`src/rtl/spi_servo_slave.sv`:
```
// SPI mode-0 responder. SCLK/CS_N/MOSI are oversampled in the system clock domain.
// 16-bit frames {rw, addr[6:0]}, {data} read or write a small byte register file.
`timescale 1ns/1ps
module spi_servo_slave #(
    parameter int         NUM_REGS  = 8,
    parameter logic [7:0] RESET_VAL = 8'h80
) (
    input  logic                  i_clk,
    input  logic                  i_rst_n,
    input  logic                  i_spi_sclk,
    input  logic                  i_spi_cs_n,
    input  logic                  i_spi_mosi,
    output logic                  o_spi_miso,
    output logic                  o_spi_miso_oe,
    output logic [NUM_REGS*8-1:0] o_reg_out,
    output logic                  o_wr_strobe,
    output logic [6:0]            o_wr_addr,
    output logic                  o_frame_err
);

    localparam int         AW         = (NUM_REGS > 1) ? $clog2(NUM_REGS) : 1;
    localparam logic [7:0] NUM_REGS_B = 8'(NUM_REGS);

    typedef enum logic [1:0] {ST_IDLE, ST_CMD, ST_DATA, ST_WAIT_CS} state_t;

    state_t      r_state;
    state_t      w_state_next;
    logic        r_sclk_meta, r_sclk_sync, r_sclk_d;
    logic        r_cs_meta, r_cs_sync, r_cs_d;
    logic        r_mosi_meta, r_mosi_sync;
    logic [3:0]  r_bit_cnt;
    logic [6:0]  r_rx_shift;
    logic [7:0]  r_tx_shift;
    logic        r_rw;
    logic [6:0]  r_addr;
    logic        r_addr_ok;
    logic        r_miso;
    logic        r_wr_strobe;
    logic [6:0]  r_wr_addr;
    logic        r_frame_err;
    logic [7:0]  r_regs [NUM_REGS];

    logic        w_sclk_rise, w_sclk_fall, w_cs_rise, w_cs_fall;
    logic        w_abort, w_cmd_done, w_commit;
    logic [7:0]  w_rx_byte;
    logic        w_cmd_addr_ok;

    always_ff @(posedge i_clk or negedge i_rst_n) begin
        if (!i_rst_n) begin
            r_sclk_meta <= 1'b0;
            r_sclk_sync <= 1'b0;
            r_sclk_d    <= 1'b0;
            r_cs_meta   <= 1'b1;
            r_cs_sync   <= 1'b1;
            r_cs_d      <= 1'b1;
            r_mosi_meta <= 1'b0;
            r_mosi_sync <= 1'b0;
        end else begin
            r_sclk_meta <= i_spi_sclk;
            r_sclk_sync <= r_sclk_meta;
            r_sclk_d    <= r_sclk_sync;
            r_cs_meta   <= i_spi_cs_n;
            r_cs_sync   <= r_cs_meta;
            r_cs_d      <= r_cs_sync;
            r_mosi_meta <= i_spi_mosi;
            r_mosi_sync <= r_mosi_meta;
        end
    end

    assign w_sclk_rise   = r_sclk_sync & ~r_sclk_d;
    assign w_sclk_fall   = ~r_sclk_sync & r_sclk_d;
    assign w_cs_rise     = r_cs_sync & ~r_cs_d;
    assign w_cs_fall     = ~r_cs_sync & r_cs_d;
    assign w_rx_byte     = {r_rx_shift, r_mosi_sync};
    assign w_cmd_addr_ok = ({1'b0, w_rx_byte[6:0]} < NUM_REGS_B);

    always_ff @(posedge i_clk or negedge i_rst_n) begin
        if (!i_rst_n) begin
            r_state <= ST_IDLE;
        end else begin
            r_state <= w_state_next;
        end
    end

    always_comb begin
        w_state_next = r_state;
        w_abort      = 1'b0;
        w_cmd_done   = 1'b0;
        w_commit     = 1'b0;
        case (r_state)
            ST_IDLE: begin
                if (w_cs_fall) w_state_next = ST_CMD;
            end
            ST_CMD: begin
                if (w_cs_rise) begin
                    w_abort      = 1'b1;
                    w_state_next = ST_IDLE;
                end else if (w_sclk_rise && r_bit_cnt == 4'd7) begin
                    w_cmd_done   = 1'b1;
                    w_state_next = ST_DATA;
                end
            end
            ST_DATA: begin
                if (w_cs_rise) begin
                    w_abort      = 1'b1;
                    w_state_next = ST_IDLE;
                end else if (w_sclk_rise && r_bit_cnt == 4'd15) begin
                    w_commit     = 1'b1;
                    w_state_next = ST_WAIT_CS;
                end
            end
            ST_WAIT_CS: begin
                if (w_cs_rise) w_state_next = ST_IDLE;
            end
            default: w_state_next = ST_IDLE;
        endcase
    end

    always_ff @(posedge i_clk or negedge i_rst_n) begin
        if (!i_rst_n) begin
            r_bit_cnt   <= 4'd0;
            r_rx_shift  <= 7'd0;
            r_tx_shift  <= 8'd0;
            r_rw        <= 1'b0;
            r_addr      <= 7'd0;
            r_addr_ok   <= 1'b0;
            r_miso      <= 1'b0;
            r_wr_strobe <= 1'b0;
            r_wr_addr   <= 7'd0;
            r_frame_err <= 1'b0;
            for (int i = 0; i < NUM_REGS; i++) r_regs[i] <= RESET_VAL;
        end else begin
            r_wr_strobe <= 1'b0;
            r_frame_err <= w_abort;

            if (r_state == ST_IDLE && w_cs_fall) begin
                r_bit_cnt <= 4'd0;
                r_miso    <= 1'b0;
            end

            if ((r_state == ST_CMD || r_state == ST_DATA) && w_sclk_rise && !w_cs_rise) begin
                r_bit_cnt  <= r_bit_cnt + 4'd1;
                r_rx_shift <= w_rx_byte[6:0];
            end

            // Out-of-range reads shift out zeros rather than aliasing into the file.
            if (w_cmd_done) begin
                r_rw       <= w_rx_byte[7];
                r_addr     <= w_rx_byte[6:0];
                r_addr_ok  <= w_cmd_addr_ok;
                r_tx_shift <= (w_rx_byte[7] && w_cmd_addr_ok) ? r_regs[w_rx_byte[AW-1:0]] : 8'h00;
            end

            if (r_state == ST_DATA && w_sclk_fall && r_rw) begin
                r_miso     <= r_tx_shift[7];
                r_tx_shift <= {r_tx_shift[6:0], 1'b0};
            end

            if (w_commit) begin
                r_miso <= 1'b0;
                if (!r_rw && r_addr_ok) begin
                    r_regs[r_addr[AW-1:0]] <= w_rx_byte;
                    r_wr_strobe            <= 1'b1;
                    r_wr_addr              <= r_addr;
                end
            end

            if (w_abort) r_miso <= 1'b0;
        end
    end

    genvar gi;
    generate
        for (gi = 0; gi < NUM_REGS; gi++) begin : g_reg_out
            assign o_reg_out[gi*8 +: 8] = r_regs[gi];
        end
    endgenerate

    assign o_spi_miso    = r_miso;
    assign o_spi_miso_oe = ~r_cs_sync;
    assign o_wr_strobe   = r_wr_strobe;
    assign o_wr_addr     = r_wr_addr;
    assign o_frame_err   = r_frame_err;

endmodule
```
`config.mk`:
```
export PLATFORM = ihp-sg13g2
export DESIGN_NAME = spi_servo_slave
export DESIGN_NICKNAME = d
export VERILOG_FILES = /design/src/rtl/spi_servo_slave.sv
export SDC_FILE = /design/constraint.sdc
export NUM_CORES = 1
export LEC_CHECK = 0
export BUFFER_PORTS_ARGS = -buffer_cell sg13g2_buf_2
export CAP_MARGIN = 30
export CORE_MARGIN = 24
export CORE_UTILIZATION = 43
export DETAILED_ROUTE_END_ITERATION = 10
export GPL_ROUTABILITY_DRIVEN = 0
export GPL_TIMING_DRIVEN = 0
export PLACE_DENSITY = 0.67
export REMOVE_ABC_BUFFERS = 1
export SYNTH_ARGS = -nofsm -noshare
export SYNTH_HDL_FRONTEND = slang
export SYNTH_SLANG_ARGS = --single-unit
```
`constraint.sdc`:
```
create_clock -name i_clk -period 3.4 [get_ports i_clk]
set_clock_uncertainty 0.1 [all_clocks]
set_input_delay 0.68 -clock i_clk [delete_from_list [all_inputs] [get_ports i_clk]]
set_output_delay 0.68 -clock i_clk [all_outputs]
set_load 0.05 [all_outputs]
```
* After elaboration in Yosys (flattened, before gate mapping)
Index checks and enable logic that the tools add are counted. Widths: inputs -> output; s select.
Storage, ports and cells: register bits 112, input port bits 5
Cells by class: $add $sub $neg 1, order comparisons 4, equal/unequal tests 9, muxes and demuxes 32, bitwise logic cells 10, reduce and logical (&&, ||, !) cells 20
Operators by type and width (number):
- $bwmux 64 | 1
- $mux 8 | 6
- $bmux 8 s3 | 1
- $demux 8 s3 | 1
- $mux 1 | 14
- $mux 2 | 6
- $logic_and 1x1->1 | 10
- $ge 4x4->1 const B | 2
- $mux 4 | 2
- $not 3->4 | 2
- $pmux 2 s4 | 1
- $lt 7x4->1 const B | 1
- $ne 3x3->1 const B | 2
- $add 4x1->4 const B | 1
- $and 1x1->1 | 4
- $eq 2x2->1 const B | 2
- $eq 4x3->1 const B | 1
- $eq 4x4->1 const B | 1
- $lt 4x1->1 const B | 1
- $ne 2x2->1 const B | 2
- $not 1->1 | 4
- $reduce_and 4->1 | 1
- $reduce_bool 2->1 | 2
- $reduce_bool 4->1 | 1
- other kinds (6) | 7

* Logic depth before layout (Yosys ltp)
Gate-level depths: netlist of the first run.
depth in word-level cells 8, depth in mapped cells 8, gate-level depth less buffers 5

* Worst setup path before layout of the first run
No wires, ideal clock.
path kind register to register, start register r_cs_sync, end register r_regs (netlist bit o_reg_out[0]), arrival time 1235 ps, slack 1941 ps, stages on the path, launching flop included 9, buffers on the path 3, clock period less this slack 1459 ps, cells stage by stage dfrbpq_1 -> nor2b_1 -> buf_1 -> nor2_2 -> nand2_2 -> buf_8 -> nor4_2 -> buf_8 -> mux2_1
Between the ends: cells in the longest elaborated chain, start to end 4
Ends and longest elaborated chain:
- start: declaration | line 29 | logic r_cs_meta, r_cs_sync, r_cs_d;
- start signal: assignment | line 63 | r_cs_sync <= r_cs_meta;
- $and 1x1->1 | line 72 | assign w_cs_rise = r_cs_sync & ~r_cs_d;
- $mux 1 | line 104 | if (w_cs_rise) begin
- $mux 1 | line 90 | case (r_state)
- $reduce_and 2->1 (no line)
- end signal: indexed assignment | line 162 | r_regs[r_addr[AW-1:0]] <= w_rx_byte;
- end: declaration | line 41 | logic [7:0] r_regs [NUM_REGS];
Every way passes these cells. A chain may end at the register's enable or synchronous reset.

* Final worst setup path of the first run
start register r_bit_cnt[0], end register r_regs (netlist bit o_reg_out[47])
Between the ends: cells in the longest elaborated chain, start to end 6
Ends and longest elaborated chain:
- start: declaration | line 31 | logic [3:0] r_bit_cnt;
- start signal: assignment | line 142 | r_bit_cnt <= r_bit_cnt + 4'd1;
- $eq 4x4->1 | line 107 | end else if (w_sclk_rise && r_bit_cnt == 4'd15) begin
- $logic_and 1x1->1 | line 107
- $mux 1 | line 107
- $mux 1 | line 104
- $mux 1 | line 90
- $reduce_and 2->1 (no line)
Every way passes these cells.

==> out/qor.yml, run 1 <==
outcome: "finished with violations"
violations: "max-fanout violations"
clk_pin_slew_ns: 0.03
worstPathArrival_ns: 2.74
rr_startpoint: "r_bit_cnt[0]$_DFFE_PN0P_"
grt_setup_unrepaired: "false"
clock-sinks: 112
period_share_pct: 78.5
yosysWarnings: 1
cts_root_buffer: "buf_8"
critPathSlowestCell: "nor4_1"
hp-class: "flop to flop"
antenna_cells: 0
finalSetupViolations: 0
dp_slack_ns: 0.716
die_w_um: 193
syn_to_final_growth_pct: 16.9
tap-cell-count: 0
cts_max_level: 4
ios: 80
drv_fanout: 1
hold_buffers: 0
r2r-end: "o_reg_out[47]$_DFFE_PN1P_"
avgSynthCellArea_um2: 24.0
final_common_cell: "dfrbpq_1"
r2r_setup_slack_ns: 0.73
top_layer_used: "Metal4"
critPathMostFrequentCell: "buf_1"
netlist_instances: 378
holdCritStartpoint: "r_cs_meta$_DFF_PN1_"
worst_ep_required_time_ns: 3.47
synth_seq_area_share_pct: 60.4
coreArea_um2: 20300
cts_buffer_depth: 2
grt_antenna_before_repair: 0
via_per_inst: 6.68
finalNetCount: 500
hpwlAfterDp_um: 13900
min_period_ns: 2.67
drv_slew: 0
cp-end-kind: "flop"
fp.dieH_um: 193
synth.cell_area_um2: 9080
hold_viol: 0
post_cts_resized: 0
wl_metal3_um: 8370
r2r_cells: 7
grt_pass1_vias: 3638
grt_usage_pct: 6.70
peakVddDrop_v: 0.00533
cap_violations: 0
cp-start-kind: "flop"
relSlewSlack_pct: 49.2
crit_start: "r_bit_cnt[0]$_DFFE_PN0P_"
fmax_mhz: 375
criticalPathCategory: "flop to flop"
start_util_pct: 44.8
setup_tns_ns: 0
power_density_nw_per_um2: 295
worst_pin_slew_ns: 1.27
fin_ws_ns: 0.733
path_max_fanout: 8
synth_seq_cells: 112
cts_made_buffers: 17
grt_pass1_wl_um: 27600
leakage_nw: 675
final_cell_mix: "dfrbpq_1, mux2_1, buf_2, buf_1, o21ai_1"
metal2_length_um: 9390
hold_end: "r_cs_sync$_DFF_PN1_"
critPathMaxStageDelay_ns: 0.99
cts_setup_buffers: 0
wl_per_cell_um: 36.5
place_inst: 476
post-route-util_pct: 52.4
worstPathCellList: "nand4_1, nor3_2, nand2_2, buf_1, buf_1, nor4_1, mux2_1"
port_buffers: 79
rows: 37
timing.hold.ws_ns: 0.0918
drc: 0
vias: 3291
drive_gt1_share_pct: 20.3
dieArea_um2: 37400
overflow: 0
synth_cell_types: 28
whs_path_depth: 0
metal4RoutedLength_um: 231
clock_latency_ns: 0.30
grt_start_max_net_pins: 17
drtIter0Drc: 164
routed_wl_um: 18000
fin_cells: 493
first_pass_iters: 4
ant_nets: 0
cts_tree: "done"
worst max path at each step:
stage / slack [ns] / depth (start not counted) / endpoint
global placement: 0.89 / 5 / o_reg_out[44]$_DFFE_PN0P_
finish: 0.73 / 7 / o_reg_out[47]$_DFFE_PN1P_
detailed placement: 0.72 / 7 / o_reg_out[46]$_DFFE_PN0P_
floorplan: 1.45 / 5 / o_reg_out[32]$_DFFE_PN0P_
global route: 0.54 / 7 / o_reg_out[42]$_DFFE_PN0P_
CTS: 0.72 / 7 / o_reg_out[46]$_DFFE_PN0P_
layer usage:
layer | track usage (%) | vias to the layer above
Metal1 | - | 1680
Metal2 | 16.4 | 1562
Metal3 | 11.0 | 49
Metal4 | 0 | 0
Metal5 | 0 | -
through the flow:
step	power (mW)	area, µm²
final	3.13	10600
after detailed placement	2.09	9870
after floorplan	1.98	8760
after CTS	3.15	10600
after global routing	3.22	10600
after global placement	2.06	9470
cells by family after synthesis:
family                    synth area share [%]
and+or+nand+nor                           7.19
xor gates and xnor gates                 0.320
buffers and inverters                     4.62
muxes                                     22.7
DFF                                       60.4
AOI/OAI and AO/OA                         4.73
cells in the mapped netlist:
cell | number | area, µm²
dfrbpq_1 | 112 | 5490
mux2_1 | 80 | 1450
buf_1 | 22 | 160
o21ai_1 | 20 | 181
inv_1 | 18 | 98.0
nor2b_1 | 17 | 154
mux4_1 | 16 | 610
a21oi_1 | 14 | 127
nand2_1 | 12 | 87.1
a22oi_1 | 10 | 108
buf_2 | 10 | 90.7
nor2_1 | 9 | 65.3
nand4_1 | 6 | 65.3
nor4_1 | 6 | 65.3
nand2b_1 | 5 | 45.4
nor3_1 | 4 | 36.3
buf_8 | 3 | 70.8
nand3_1 | 2 | 18.1
or3_1 | 2 | 25.4
xnor2_1 | 2 | 29.0
a21o_1 | 1 | 12.7
and2_1 | 1 | 9.07
nand2_2 | 1 | 10.9
nand3b_1 | 1 | 12.7
nor2_2 | 1 | 10.9
nor3_2 | 1 | 16.3
nor4_2 | 1 | 21.8
or2_1 | 1 | 9.07
critical path: cells and delay by family, from the launching register on:
family / cells / cell delay [ns]
multiplexers: 1 / 0.34
AND/OR/NAND/NOR: 4 / 1.52
flip-flops: 1 / 0.24
buffers and inverters: 2 / 0.35
flip-flops by register name (all words and copies together) (netlist names):
register / flops
o_spi_miso: 1
r_addr: 7
o_frame_err: 1
r_cs_meta: 1
r_rx_shift: 7
r_sclk_d: 1
r_mosi_sync: 1
r_rw: 1
r_addr_ok: 1
r_sclk_meta: 1
o_wr_addr: 7
r_cs_d: 1
r_bit_cnt: 4
r_sclk_sync: 1
o_wr_strobe: 1
r_state: 2
r_tx_shift: 8
r_mosi_meta: 1
r_cs_sync: 1
o_reg_out: 64
power breakdown:
group	internal (mW)	switching, mW	total [mW]
Sequential	1.83	0.0172	1.85
Combinational	0.0888	0.141	0.230
Clock	0.704	0.354	1.06
cell type report:
type,count,area [µm²]
Fill cell,1069,9660
Inverter,18,98.0
Timing Repair Buffer,133,1110
Sequential cell,112,5490
Clock buffer,17,749
Multi-Input combinational cell,213,3170
Power figures use the tool's default switching activity.
==> run 2: changes to the inputs <==
PLACE_DENSITY = 0.69   (was 0.67)
clock period = 2.4 ns   (was 3.4 ns; I/O delays follow)
==> run 2 against run 1 <==
  * The flow still finishes with violations (max-fanout violations)
  * Utilization up 0.29 points
  * Critical path depth unchanged
  * Die area unchanged
  * Power up 42%
  * Flip-flop and latch count unchanged
  * Maximum frequency up 24%
  * Critical path type unchanged
  * Largest cell class unchanged
  * Largest power group unchanged
==> out/qor.yml, run 2 (same netlist as run 1, synthesis figures left out) <==
wl_per_cell_um: 36.1  # was 36.5 µm
fmax_mhz: 465  # was 375 MHz
cp-end-kind: "flop"  # unchanged
grt_usage_pct: 6.50  # was 6.70%
vias: 3249  # was 3291
leakage_nw: 676  # was 675 nW
relSlewSlack_pct: 72.5  # was 49.2%
ant_nets: 0  # unchanged
hp-class: "flop to flop"  # unchanged
violations: "max-fanout violations"  # unchanged
clk_pin_slew_ns: 0.03  # about the same
drive_gt1_share_pct: 21.3  # was 20.3%
power_density_nw_per_um2: 416  # was 295 nW/µm²
final_cell_mix: "dfrbpq_1, mux2_1, buf_2, buf_1, o21ai_1"  # unchanged
drv_fanout: 1  # unchanged
coreArea_um2: 20300  # unchanged
worst_pin_slew_ns: 0.691  # was 1.27 ns
path_max_fanout: 8  # unchanged
finalSetupViolations: 0  # unchanged
cts_made_buffers: 17  # unchanged
worstPathArrival_ns: 2.22  # was 2.74 ns
dp_slack_ns: -0.359  # was 0.716 ns
grt_pass1_vias: 3524  # was 3638
p_switching_mw: 0.724  # was 0.513 mW
metal4RoutedLength_um: 223  # was 231 µm
outcome: "finished with violations"  # unchanged
tap-cell-count: 0  # unchanged
dieArea_um2: 37400  # unchanged
cts_buffer_depth: 2  # unchanged
ios: 80  # unchanged
drtIter0Drc: 159  # was 164
via_per_inst: 6.58  # was 6.68
cp-start-kind: "flop"  # unchanged
cts_root_buffer: "buf_8"  # unchanged
p_total_mw: 4.44  # was 3.13 mW
largest_reg_flops: 64  # unchanged
min_period_ns: 2.15  # was 2.67 ns
antenna_cells: 0  # unchanged
pwr-share-seq_pct: 59.0  # was 58.9%
final_common_cell: "dfrbpq_1"  # unchanged
clock_latency_ns: 0.29  # was 0.30 ns
cap_violations: 0  # unchanged
port_buffers: 79  # unchanged
swShare_pct: 16.3  # was 16.4%
combPwrFrac_pct: 7.3  # about the same
drc: 0  # unchanged
dpl_cell_area_um2: 9870  # unchanged
grt_pass1_wl_um: 26500  # was 27600 µm
fin_area_um2: 10700  # was 10600 µm²
finalNetCount: 501  # was 500
grt_antenna_before_repair: 0  # unchanged
peakVddDrop_v: 0.00485  # was 0.00533 V
period_share_pct: 89.7  # was 78.5%
drv_slew: 0  # unchanged
intPower_mw: 3.71  # was 2.62 mW
syn_to_final_growth_pct: 17.6  # was 16.9%
hpwlAfterDp_um: 13700  # was 13900 µm
routed_wl_um: 17800  # was 18000 µm
fp.dieH_um: 193  # unchanged
grt_setup_unrepaired: "false"  # unchanged
overflow: 0  # unchanged
first_pass_iters: 4  # unchanged
worst_ep_required_time_ns: 2.47  # was 3.47 ns
clock-sinks: 112  # unchanged
wl_metal3_um: 8160  # was 8370 µm
die_w_um: 193  # unchanged
cts_tree: "done"  # unchanged
criticalPathCategory: "flop to flop"  # unchanged
hold_viol: 0  # unchanged
grt_start_max_net_pins: 17  # unchanged
rows: 37  # unchanged
cts_max_level: 4  # unchanged
metal2_length_um: 9430  # was 9390 µm
power_frac_clock_pct: 33.7  # was 33.8%
fin_ws_ns: 0.248  # was 0.733 ns
start_util_pct: 44.8  # unchanged
-- run 2: power groups by stage --
| stage | clock (mW) | combinational, mW | sequential (mW) |
|---|---|---|---|
| 2_1_floorplan | 0 | 0.108 | 2.70 |
| 3_3_place_gp | 0 | 0.148 | 2.76 |
| 3_5_place_dp | 0 | 0.324 | 2.64 |
| 4_1_cts | 1.51 | 0.325 | 2.62 |
| 5_1_grt | 1.58 | 0.354 | 2.62 |
| 6_report | 1.49 | 0.326 | 2.62 |
-- run 2: worst paths after layout --
| check | startpoint | to | slack (ns) | cells after the start |
|---|---|---|---|---|
| max | r_bit_cnt[0]$_DFFE_PN0P_ | o_reg_out[11]$_DFFE_PN0P_ | 0.25 | 7 |
| min | r_cs_meta$_DFF_PN1_ | r_cs_sync$_DFF_PN1_ | 0.09 | 0 |
| min in group asynchronous | i_rst_n | r_sclk_sync$_DFF_PN0_ | 0.61 | 3 |
| min reg2reg | r_cs_meta$_DFF_PN1_ | r_cs_sync$_DFF_PN1_ | 0.09 | 0 |
| max in group asynchronous | i_rst_n | o_reg_out[26]$_DFFE_PN0P_ | 0.96 | 5 |
| max reg2reg | r_bit_cnt[0]$_DFFE_PN0P_ | o_reg_out[11]$_DFFE_PN0P_ | 0.25 | 7 |
-- run 2: through the flow --
| stage | TNS [ns] | hold WS, ns | std cells | utilization, % |
|---|---|---|---|---|
| 3_3_place_gp | -2.13 | 0.0842 | 422 | 46.7 |
| 3_5_place_dp | -5.29 | 0.0842 | 476 | 48.7 |
| 2_1_floorplan | 0 | 0.0836 | 343 | - |
| 5_1_grt | 0 | 0.0963 | 494 | 52.6 |
| 6_report | 0 | 0.0925 | 494 | 52.6 |
| 4_1_cts | 0 | 0.0940 | 493 | 52.5 |
-- run 2: repair_timing --
action	in CTS	in global routing
pin swaps	0	1
endpoints found under the setup margin	24	8
setup buffers	0	1
gates resized for setup	3	1
hold buffers	0	0
-- run 2: routing by layer --
layer	part of all wire [%]	global-route usage, %
Metal2	53	16.1
Metal3	46	10.5
Metal5	0	0
Metal4	1.3	0
-- run 2: worst max-delay path: stages (launching register included) --
cell and delay (ns):
dfrbpq_1 0.25, nand4_1 0.24, nor3_2 0.22, nand2_2 0.08, buf_1 0.15, buf_2 0.17
nor4_2 0.55, mux2_1 0.28
-- run 2: final cells by class --
cell class              count  area, µm²
fillers                  1055       9600
multi-input cells         213       3210
flip-flops and latches    112       5490
inverters                  18       98.0
repair buffers            134       1130
clock buffers              17        749
==> run 3: changes to the inputs <==
ABC_AREA = 1   (was not set)
PLACE_DENSITY = 0.68   (was 0.69)
==> run 3 against run 2 <==
  * The run still ends with max-fanout violations unresolved
  * Maximum frequency grew 8.9%
  * Combinational power grew 120%
  * Synthesized cell count is 73% higher
  * Critical path depth grew 4
  * Cell area grew 8.2%
  * Setup slack better by 0.18 ns
  * Worst hold slack about the same
  * Clock power is essentially flat
  * Utilization down 1.1 points
  * Final cell count up 59%
  * Largest cell class unchanged
==> out/qor.yml, run 3 <==
drc: 0  # unchanged
grt_pass1_vias: 4755  # was 3524
period_share_pct: 82.3  # was 89.7%
synth.cell_area_um2: 9960  # was 9080 µm²
leakage_nw: 731  # was 676 nW
power_frac_clock_pct: 30.8  # was 33.7%
clock_latency_ns: 0.30  # was 0.29 ns
wl_per_cell_um: 28.7  # was 36.1 µm
worst_pin_slew_ns: 0.282  # was 0.691 ns
netlist_instances: 653  # was 378
cp-start-kind: "flop"  # unchanged
grt_usage_pct: 7.65  # was 6.50%
die_w_um: 200  # was 193 µm
critPathSlowestCell: "buf_1"  # was nor4_2
grt_antenna_before_repair: 0  # unchanged
cts_setup_buffers: 0  # unchanged
r2r_setup_slack_ns: 0.42  # was 0.25 ns
synth_simple_gate_area_share_pct: 31.3  # was 7.19%
synth_comb_area_leader: "simple AND/OR/NAND/NOR gates"  # was multiplexers
drv_slew: 0  # unchanged
synthXorXnorAreaFrac_pct: 0.146  # was 0.320%
pwr-share-seq_pct: 55.0  # was 59.0%
intPower_mw: 3.87  # was 3.71 mW
grt_pass1_wl_um: 34200  # was 26500 µm
first_pass_iters: 4  # unchanged
synth_seq_area_share_pct: 55.1  # was 60.4%
overflow: 0  # unchanged
tap-cell-count: 0  # unchanged
worstPathArrival_ns: 2.05  # was 2.22 ns
cts_tree: "done"  # unchanged
hold_viol: 0  # unchanged
fmax_mhz: 506  # was 465 MHz
peakVddDrop_v: 0.0105  # was 0.00485 V
timing.hold.ws_ns: 0.0924  # was 0.0925 ns
fp.dieH_um: 200  # was 193 µm
via_per_inst: 6.08  # was 6.58
multi_input_area_um2: 3800  # was 3210 µm²
synthTopCellsByCount: "nand2_1, dfrbpq_1, nand3_1"  # was dfrbpq_1, mux2_1, buf_1
yosysWarnings: 1  # unchanged
hold_end: "r_mosi_sync$_DFF_PN0_"  # was r_cs_sync$_DFF_PN1_
cts_made_buffers: 17  # unchanged
p_total_mw: 4.95  # was 4.44 mW
drtIter0Drc: 311  # was 159
path_max_fanout: 8  # unchanged
r2r-end: "o_reg_out[39]$_DFFE_PN1P_"  # was o_reg_out[11]$_DFFE_PN0P_
p_switching_mw: 1.07  # was 0.724 mW
synth.area.top_cells: "dfrbpq_1, nand2_1, nand3_1, o21ai_1, nand2b_1"  # was dfrbpq_1, mux2_1, mux4_1, o21ai_1, buf_1
dieArea_um2: 40100  # was 37400 µm²
finalSetupViolations: 0  # unchanged
fillerInstances: 1325  # was 1055
syn_to_final_growth_pct: 16.1  # was 17.6%
hpwlAfterDp_um: 17500  # was 13700 µm
relSlewSlack_pct: 88.7  # was 72.5%
synthMuxAreaShare_pct: 0.729  # was 22.7%
path_buf_inv: 4  # was 2
synth-compound-area-share_pct: 6.05  # was 4.73%
cp-end-kind: "flop"  # unchanged
ant_nets: 0  # unchanged
whs_path_depth: 0  # unchanged
synth_top_flop_cell: "dfrbpq_1"  # unchanged
coreArea_um2: 22400  # was 20300 µm²
dpl_cell_area_um2: 10800  # was 9870 µm²
hold_buffers: 0  # unchanged
start_util_pct: 44.4  # was 44.8%
synth_seq_cells: 112  # unchanged
rows: 39  # was 37
critPathMaxStageDelay_ns: 0.22  # was 0.55 ns
grt_start_max_net_pins: 17  # unchanged
vias: 4777  # was 3249
combPwrFrac_pct: 14.2  # was 7.3%
power_density_nw_per_um2: 428  # was 416 nW/µm²
outcome: "finished with violations"  # unchanged
yosysMostFrequentCell: "nand2_1"  # was dfrbpq_1
worst_ep_required_time_ns: 2.48  # was 2.47 ns
crit_family: "simple AND/OR/NAND/NOR gates"  # unchanged
port_buffers: 79  # unchanged
drive_gt1_share_pct: 13.7  # was 21.3%
cts_max_level: 4  # unchanged
routed_wl_um: 22600  # was 17800 µm
holdCritStartpoint: "r_mosi_meta$_DFF_PN0_"  # was r_cs_meta$_DFF_PN1_
cap_violations: 0  # unchanged
cts_buffer_depth: 2  # unchanged
antenna_cells: 0  # unchanged
post_cts_resized: 0  # was 3
finalNetCount: 793  # was 501
synth_top_area_share_pct: 55.1  # was 60.4%
hp-class: "flop to flop"  # unchanged
rr_startpoint: "r_bit_cnt[0]$_DFFE_PN0P_"  # unchanged
r2r_cells: 11  # was 7
ios: 80  # unchanged
worstSetupPathDepth: 11  # was 7
min_period_ns: 1.98  # was 2.15 ns
fin_area_um2: 11600  # was 10700 µm²
regArea_um2: 5490  # unchanged
clock-sinks: 112  # unchanged
grt_setup_unrepaired: "false"  # unchanged
largest_reg_flops: 64  # unchanged
clk_pin_slew_ns: 0.03  # about the same
criticalPathCategory: "flop to flop"  # unchanged
final_cell_mix: "nand2_1, dfrbpq_1, nand3_1, buf_2, buf_1"  # was dfrbpq_1, mux2_1, buf_2, buf_1, o21ai_1
worstPathCellList: "nand3_1, nor2_2, nand3_1, buf_1, nor2_2, buf_1, buf_1, buf_1, nand2_2, nand2_1, nand2_1"  # was nand4_1, nor3_2, nand2_2, buf_1, buf_2, nor4_2, mux2_1
cts_root_buffer: "buf_8"  # unchanged
swShare_pct: 21.7  # was 16.3%
avgSynthCellArea_um2: 15.2  # was 24.0 µm²
synth_top_cell_by_area: "dfrbpq_1"  # unchanged
critPathMostFrequentCell: "buf_1"
drv_fanout: 1  # unchanged
synth_cell_types: 21  # was 28
violations: "max-fanout violations"  # unchanged
final_common_cell: "nand2_1"  # was dfrbpq_1
==> run 3: area by class of cell <==
class                           count  area share, %
Sequential cell                   112           47.5
Multi-Input combinational cell    457           32.9
Timing Repair Buffer              156           11.0
Clock buffer                       17           6.49
Inverter                           44           2.07
==> run 3: cell families (layout without fill, tap and decap cells) <==
logic type      count (synthesis)  after routing
xor+xnor                        1              1
compound gates                 66             66
buf+inv                        84            217
mux                             4              4
simple gates                  386            386
flops                         112            112
==> run 3: layer usage <==
metal   track usage, %  wire length [µm]  vias to the layer above
Metal5               0                11                        -
Metal4          0.0781               672                        2
Metal3            12.2             10200                      118
Metal2            19.1             11700                     2220
Metal1               -                 -                     2437
==> run 3: how the worst max path moves through the flow <==
| stage | from | end | slack [ns] |
|---|---|---|---|
| 6_report | r_bit_cnt[0]$_DFFE_PN0P_ | o_reg_out[39]$_DFFE_PN1P_ | 0.42 |
| 5_1_grt | r_bit_cnt[0]$_DFFE_PN0P_ | o_reg_out[38]$_DFFE_PN0P_ | 0.21 |
| 4_1_cts | r_bit_cnt[0]$_DFFE_PN0P_ | o_reg_out[37]$_DFFE_PN0P_ | 0.41 |
| 3_5_place_dp | r_bit_cnt[0]$_DFFE_PN0P_ | o_reg_out[36]$_DFFE_PN0P_ | 0.41 |
| 3_3_place_gp | r_bit_cnt[0]$_DFFE_PN0P_ | o_reg_out[26]$_DFFE_PN0P_ | -0.19 |
| 2_1_floorplan | r_cs_sync$_DFF_PN1_ | o_reg_out[10]$_DFFE_PN0P_ | 0.42 |
==> run 3: power groups by stage <==
stage | registers (mW) | clock network, mW | logic, mW
floorplan | 2.80 | 0 | 0.335
detailed placement | 2.75 | 0 | 0.687
finish | 2.72 | 1.52 | 0.701
CTS | 2.72 | 1.55 | 0.692
global placement | 2.88 | 0 | 0.462
global route | 2.73 | 1.61 | 0.775
==> run 3: per-stage QoR <==
step	instances	TNS, ns	util (%)	setup WS [ns]
after CTS	786	0	51.5	0.414
final	786	0	51.5	0.424
after floorplan	613	0	-	0.424
after detailed placement	769	0	48.2	0.414
after global placement	692	-10.54	45.7	-0.190
after global routing	786	0	51.5	0.207
